File: src/rtl/imem_loader_pkg.sv
// Shared types and constants for the boot-time instruction memory loader.
// The fill byte doubles as the processor's NOP encoding.
package imem_loader_pkg;

    typedef enum logic [2:0] {
        IDLE  = 3'd0,
        LOAD  = 3'd1,
        FILL  = 3'd2,
        RUN   = 3'd3,
        ERROR = 3'd4
    } state_e;

    localparam logic [7:0] FILL_BYTE = 8'h00;

endpackage

File: src/rtl/imem_loader.sv
// Streams a program image into byte-addressed instruction memory, zero-fills the
// remainder, and holds the processor until a complete, word-aligned image is loaded.
module imem_loader
    import imem_loader_pkg::*;
#(
    parameter int MEM_BYTES = 1024,
    parameter int ADDR_W    = 10
) (
    input  logic              clk,
    input  logic              rst_n,
    input  logic              start,
    input  logic              in_valid,
    input  logic [7:0]        in_data,
    input  logic              in_last,
    output logic              in_ready,
    output logic              mem_we,
    output logic [ADDR_W-1:0] mem_addr,
    output logic [7:0]        mem_wdata,
    output logic              cpu_run,
    output logic              error,
    output logic [ADDR_W:0]   byte_count
);

    localparam logic [ADDR_W:0]   FULL_COUNT = (ADDR_W+1)'(MEM_BYTES);
    localparam logic [ADDR_W-1:0] LAST_ADDR  = ADDR_W'(MEM_BYTES - 1);

    state_e              state_q, state_d;
    logic [ADDR_W-1:0]   ptr_q;
    logic                hs;
    logic [ADDR_W:0]     next_count;

    // start suppresses ready so a restart can never also consume a byte
    assign in_ready   = (state_q == LOAD) && !start;
    assign hs         = in_valid && in_ready;
    assign next_count = byte_count + (ADDR_W+1)'(1);

    always_comb begin
        // NOTE: default first so every path assigns state_d and no latch is inferred.
        state_d = state_q;
        case (state_q)
            IDLE: if (start) state_d = LOAD;
            LOAD: begin
                if (hs) begin
                    if (in_last) begin
                        if (next_count[1:0] != 2'b00)    state_d = ERROR;
                        else if (next_count == FULL_COUNT) state_d = RUN;
                        else                               state_d = FILL;
                    end else if (next_count == FULL_COUNT) begin
                        state_d = ERROR;
                    end
                end
            end
            FILL:    if (ptr_q == LAST_ADDR) state_d = RUN;
            default: ;
        endcase
        if (start) state_d = LOAD;
    end

    // NOTE: all state uses non-blocking assignments under an asynchronous reset so
    // outputs drop the moment rst_n falls; instruction memory itself is never reset.
    always_ff @(posedge clk or negedge rst_n) begin
        if (!rst_n) begin
            state_q    <= IDLE;
            ptr_q      <= '0;
            byte_count <= '0;
            mem_we     <= 1'b0;
            mem_addr   <= '0;
            mem_wdata  <= '0;
            cpu_run    <= 1'b0;
            error      <= 1'b0;
        end else begin
            state_q <= state_d;
            mem_we  <= 1'b0;
            // run is released one cycle after entering RUN so the last write settles first
            cpu_run <= (state_q == RUN) && (state_d == RUN);
            error   <= (state_d == ERROR);

            if (start || state_q == IDLE) begin
                ptr_q      <= '0;
                byte_count <= '0;
            end else if (hs) begin
                mem_we     <= 1'b1;
                mem_addr   <= ptr_q;
                mem_wdata  <= in_data;
                byte_count <= next_count;
                if (ptr_q != LAST_ADDR) ptr_q <= ptr_q + ADDR_W'(1);
            end else if (state_q == FILL) begin
                mem_we    <= 1'b1;
                mem_addr  <= ptr_q;
                mem_wdata <= FILL_BYTE;
                if (ptr_q != LAST_ADDR) ptr_q <= ptr_q + ADDR_W'(1);
            end
        end
    end

endmodule
File: config.mk
export PLATFORM = ihp-sg13g2
export DESIGN_NAME = imem_loader
export DESIGN_NICKNAME = d
export VERILOG_FILES = /design/src/rtl/imem_loader_pkg.sv /design/src/rtl/imem_loader.sv
export SDC_FILE = /design/constraint.sdc
export NUM_CORES = 1
export LEC_CHECK = 0
export ABC_CLOCK_PERIOD_IN_PS = 2470
export BUFFER_PORTS_ARGS = -buffer_cell sg13g2_buf_2
export CAP_MARGIN = 10
export CORE_ASPECT_RATIO = 1.75
export CORE_MARGIN = 20
export CORE_UTILIZATION = 49
export CTS_CLUSTER_DIAMETER = 40
export DETAILED_ROUTE_END_ITERATION = 8
export GPL_ROUTABILITY_DRIVEN = 0
export PLACE_DENSITY = 0.74
export SETUP_SLACK_MARGIN = 0.15
export SYNTH_ARGS = -nofsm -noshare
export SYNTH_HDL_FRONTEND = slang
export SYNTH_SLANG_ARGS = --single-unit
File: constraint.sdc
create_clock -name clk -period 2.47 [get_ports clk]
set_input_delay 0.494 -clock clk [delete_from_list [all_inputs] [get_ports clk]]
set_output_delay 0.494 -clock clk [all_outputs]
set_load 0.01 [all_outputs]
==> results.ini, run 1 <==
[floorplan]
num_rows = 30
die_area_mm2 = 0.0168
tapCellCount = 0
start_util_pct = 50.8
die_h_um = 157
pin_count = 46
coreArea_mm2 = 0.00757
die_w_um = 107

[worst_setup_path]
crit_top_cell = buf_1
cpPeakStageDelay_ps = 240
path_buf_inv = 3
crit_type = input pin to flip-flop
crit_path_end_kind = flip-flop
cp.arrival_ps = 1610
worstPathRequired_ps = 2580
critical-path-slowest-cell = buf_1
cp_max_fo = 8
cpLargestDelayFamily = buffers and inverters
startpoint_type = input pin
crit_chain = buf_2, nor2b_1, a22oi_1, nor3_2, buf_1, buf_1, o21ai_1

[sta]
setup_viol = 0
worst_pin_slew_ps = 383
rsz0062_at_grt = no
timing.final.crit_share_pct = 60.8
setup_tns_ps = 0
skew_ps = 5.08
whs_ps = 302
fin_crit_ps = 1500
relSlewSlack_pct = 84.7
fanout_violations = 0
clock.fmax_mhz = 666
final_max_slew_viol_count = 0
hold_violations = 0

[cts]
cts-htree-levels = 3
clkTransAtPathRegs_ps = 40
clock_path_buffers = 2
hold_buffers = 0
clock-root-buffer = buf_4
cts.sinks = 45
cts_tree = done
cts_resized = 0
cts_setup_buffers = 0
clock_latency_ps = 230
cts_inserted_buffers = 9

[placement]
hpwl_um = 5130
placed_area_mm2 = 0.00422
io_buffers = 45
dp.cells = 252

[routing]
post-route-drc-count = 0
routed_via_density = 5.73
drtAntennaViolNets = 0
dr.first_iter.drc_count = 103
dr.pass1.iters = 4
wirelength_um = 6400
vias = 1514
avgRoutedWirePerCell_um = 24.3

[power_and_ir_drop]
power.density_mw_per_mm2 = 330
power_w = 0.00144
ir_worst_vdd_uv = 1960
leakagePower_nw = 221

[yosys]
yosys_warnings = 1
synth_area_mm2 = 0.00385
synth_fp_nets = 213
ys_seq_elements = 45
yosys-top-cells-area = dfrbpq_1 57%, nor2_1 5.5%, xnor2_1 5.3%
ys_seq_area_share_pct = 57.3
yosysTopAreaCell = dfrbpq_1
synthCells = 200
synth_area_per_cell_um2 = 19.2
yosysUniqueCellTypes = 32
synth_top_flop_cell = dfrbpq_1
synth_top_area_share_pct = 57.3

[global_routing]
grt_pass1_wl_um = 9990
grt_pass1_vias = 1525
antenna_found_initial = 0
grt_max_degree = 9
overflow = 0
grt.total_usage_pct = 5.72

[run]
drv_cap = 0

[finish]
drive_gt1_share_pct = 23.9
final_cell_count_no_fill = 264
finalNetCount = 276
nFillCells = 410
syn_to_final_growth_pct = 13.5
stdcell_area_mm2 = 0.00437
diodes = 0

[run_status]
status = finished, final reports clean

[worst_hold_path]
min_path_type = flip-flop to flip-flop

-- Yosys cell counts (all sizes together) (2+ instances only) --
cell	instances
a21oi	4
and2	2
nand2	18
and3	2
nor2b	4
xor2	6
nor2	29
and4	2
o21ai	10
nor3	4
nand2b	2
dfrbpq	45
buf	9
nand3	7
nand4	6
xnor2	14
inv	11
nor4	11
mux2	10
-- area by class of cell --
| type | count | area [um2] | share of cell area, % |
|---|---|---|---|
| clock inverter | 3 | 16.3 | 0.374 |
| timing repair buffer | 61 | 526 | 12.0 |
| clock buffer | 9 | 131 | 2.99 |
| sequential | 45 | 2200 | 50.5 |
| inverter | 11 | 59.9 | 1.37 |
| multi-input combinational | 135 | 1430 | 32.7 |
-- power by group --
group          total, W  internal, W  switching (W)
registers       0.00104      0.00103      0.0000168
clock network  0.000291     0.000137       0.000154
logic          0.000107    0.0000486      0.0000580
total           0.00144      0.00121       0.000228
-- state kept, by name, summed over array words and instances (netlist names) --
| register | flops |
|---|---|
| mem_we | 1 |
| byte_count | 11 |
| mem_wdata | 8 |
| ptr_q | 10 |
| mem_addr | 10 |
| error | 1 |
| cpu_run | 1 |
| state_q | 3 |
-- per-layer routing --
metal	wire length [um]	vias to the layer above	global-route usage, %
Metal5	0	-	0
Metal4	143	0	0
Metal3	2350	25	7.43
Metal2	3910	655	16.6
Metal1	-	834	-
-- per-stage QoR --
stage	utilization, %	worst slack (ps)
global placement	55.8	778
floorplan	-	1180
detailed placement	55.8	720
CTS	57.7	964
finish	57.7	968
global route	57.7	840
-- cell usage in the layout, fill, tap and decap left out, drive strengths merged, types with 7 or more instances in the layout --
master,instances
dfrbpq,45
o21ai,10
nor2,29
inv,14
nand2,18
buf,70
nor4,11
xnor2,14
mux2,10
nand3,7
-- final timing paths --
check | from | end | slack (ps) | cells past startpoint
setup reg to reg | state_q[0]$_DFF_PN0_ | mem_wdata[1]$_DFFE_PN0P_ | 1030 | 6
min in group asynchronous | rst_n | mem_wdata[1]$_DFFE_PN0P_ | 450 | 1
max in group asynchronous | rst_n | ptr_q[0]$_DFFE_PN0P_ | 1400 | 4
hold / removal | mem_wdata[2]$_DFFE_PN0P_ | mem_wdata[2]$_DFFE_PN0P_ | 300 | 2
setup / recovery | in_valid | mem_wdata[1]$_DFFE_PN0P_ | 970 | 7
hold reg to reg | mem_wdata[2]$_DFFE_PN0P_ | mem_wdata[2]$_DFFE_PN0P_ | 300 | 2
-- kinds of logic (layout without fill, tap and decap cells) --
family	count (synthesis)	after routing	synth area share, %
flip-flops	45	45	57.3
buffers and inverters	20	84	5.52
AND/OR/NAND/NOR	89	89	20.8
multiplexers	10	10	4.91
AO/OA/AOI/OAI	16	16	3.91
XOR/XNOR	20	20	7.55
-- worst register-to-register path, delay by kind of cell, from the launching register on --
| family | cells | stage delay (ps) |
|---|---|---|
| buffers and inverters | 2 | 460 |
| AO/OA/AOI/OAI | 2 | 250 |
| AND/OR/NAND/NOR | 2 | 380 |
| flip-flops | 1 | 230 |
Note: power is estimated with default switching activity, not from simulation.
==> run 2: changes to the inputs <==
Settings changed: ABC_CLOCK_PERIOD_IN_PS 2470 to 1550.
Clock period 2.47 ns to 1.55 ns, I/O delays scaled along.
==> run 2 against run 1 <==
Against the previous run:
- non-clock buffer count up 3
- sequential power up 60%
- clock power up 60%
- register-to-register slack worse by 690 ps
- global-route usage up 0.16 points
- clock-buffer cell count unchanged
- worst setup slack worse by 630 ps
- die area unchanged
- combinational power up 60%
- critical endpoint is now mem_addr[1]$_DFFE_PN0P_
- largest power group unchanged
==> results.ini, run 2 (synthesized netlist as in run 1, its figures left out) <==
[floorplan]
pin_count = 46  ; unchanged
tapCellCount = 0  ; unchanged
start_util_pct = 50.8  ; unchanged
die_area_mm2 = 0.0168  ; unchanged
die_w_um = 107  ; unchanged
die_h_um = 157  ; unchanged
num_rows = 30  ; unchanged
coreArea_mm2 = 0.00757  ; unchanged

[cts]
cts-htree-levels = 3  ; unchanged
cts_resized = 0  ; unchanged
cts_setup_buffers = 0  ; unchanged
cts_tree = done
cts_inserted_buffers = 9  ; unchanged
clkTransAtPathRegs_ps = 50  ; about the same
hold_buffers = 0  ; unchanged
clock-root-buffer = buf_4
cts.sinks = 45  ; unchanged
clock_latency_ps = 230  ; about the same
clock_path_buffers = 2  ; unchanged

[routing]
dr.pass1.iters = 4  ; unchanged
wirelength_um = 6560  ; +2.5%
routed_via_density = 5.77  ; +0.64%
vias = 1541  ; +1.8%
drtAntennaViolNets = 0  ; unchanged
dr.first_iter.drc_count = 75  ; -27%
post-route-drc-count = 0  ; unchanged
avgRoutedWirePerCell_um = 24.6  ; +1.3%

[placement]
io_buffers = 45  ; unchanged
post-place-ws_ps = 247  ; -473 ps
hpwl_um = 5220  ; +1.7%
placed_area_mm2 = 0.00424  ; +0.52%

[worst_setup_path]
crit_type = flip-flop to flip-flop
cp_max_fo = 8  ; unchanged
worstPathRequired_ps = 1660  ; -920 ps
crit_path_end_kind = flip-flop
cp.arrival_ps = 1320  ; -290 ps
startpoint_type = flip-flop

[power_and_ir_drop]
ir_worst_vdd_uv = 6580  ; +240%
leakagePower_nw = 216  ; -2.0%
power.density_mw_per_mm2 = 523  ; +59%

[finish]
final_cell_mix = 46 x buf_2, 45 x dfrbpq_1, 29 x nor2_1
stdcell_area_mm2 = 0.00439  ; +0.50%
diodes = 0  ; unchanged
drive_gt1_share_pct = 23.6  ; -0.27 points
reg_top3 = byte_count: 11 flops, mem_addr: 10 flops, ptr_q: 10 flops
finalNetCount = 279  ; +1.1%
final_core_util_pct = 58.0  ; +0.29 points
regMostFlops = byte_count
final_common_cell = buf_2
largest_reg_flops = 11  ; unchanged
syn_to_final_growth_pct = 14.1

[global_routing]
grt.total_usage_pct = 5.89  ; +0.16 points
grt_max_degree = 9  ; unchanged
overflow = 0  ; unchanged
grt_pass1_vias = 1528  ; +0.20%
antenna_found_initial = 0  ; unchanged
grt_pass1_wl_um = 10200  ; +2.2%

[sta]
fin_crit_ps = 1210
clock.fmax_mhz = 828
rsz0062_at_grt = no
relSlewSlack_pct = 87.6  ; +2.9 points
finalWorstSetupSlack_ps = 343  ; -626 ps
whs_ps = 236  ; -65.5 ps
skew_ps = 5.11  ; +0.0241 ps
final_max_slew_viol_count = 0  ; unchanged
setup_tns_ps = 0  ; unchanged
timing.final.crit_share_pct = 77.9
worst_pin_slew_ps = 311  ; -71.9 ps
fanout_violations = 0  ; unchanged
hold_violations = 0  ; unchanged
setup_viol = 0  ; unchanged

[worst_hold_path]
min_path_type = input pin to flip-flop

[run_status]
status = finished, final reports clean

[run]
drv_cap = 0  ; unchanged

-- run 2: changes by cell type in the layout (fill, tap and decap cells not counted), sizes merged --
cell and change:
buf +3
-- run 2: where the power goes --
group,internal (W),total [W],switching (W)
clock,0.000219,0.000465,0.000246
sequential,0.00163,0.00166,0.0000250
combinational,0.0000786,0.000171,0.0000922
-- run 2: stage by stage --
stage,total power (W),std cells
after floorplan,0.00177,200
after global placement,0.00185,255
after detailed placement,0.00185,255
after CTS,0.00232,267
after global routing,0.00238,267
final,0.00230,267
-- run 2: layout make-up --
type / count / area (um2)
multi-input combinational: 135 / 1430
clock inverter: 3 / 16.3
clock buffer: 9 / 131
timing repair buffer: 64 / 548
sequential: 45 / 2200
fill: 418 / 3180
inverter: 11 / 59.9
-- run 2: worst max-delay path, stage by stage, from the launching register on --
cell	delay, ps
dfrbpq_1	280
nor2_1	100
a21o_1	200
nor3_2	90
buf_1	200
mux2_2	220
-- run 2: metal layers --
metal   vias to the layer above  GRT usage, %  part of all wire [%]  wire (um)
Metal1                      843             -                     -          -
Metal2                      673          17.7                    62       4070
Metal3                       25          7.16                    35       2300
Metal4                        0             0                   2.9        191
Metal5                        -             0                     0          0
-- run 2: final timing paths --
kind / depth (start not counted) / startpoint / endpoint / slack, ps
hold / removal: 3 / in_data[3] / mem_wdata[3]$_DFFE_PN0P_ / 240
min in group asynchronous: 1 / rst_n / byte_count[6]$_DFFE_PN0P_ / 310
setup / recovery: 5 / state_q[2]$_DFF_PN0_ / mem_addr[1]$_DFFE_PN0P_ / 340
hold reg to reg: 2 / mem_wdata[2]$_DFFE_PN0P_ / mem_wdata[2]$_DFFE_PN0P_ / 300
max in group asynchronous: 3 / rst_n / mem_addr[2]$_DFFE_PN0P_ / 790
setup reg to reg: 5 / state_q[2]$_DFF_PN0_ / mem_addr[1]$_DFFE_PN0P_ / 340
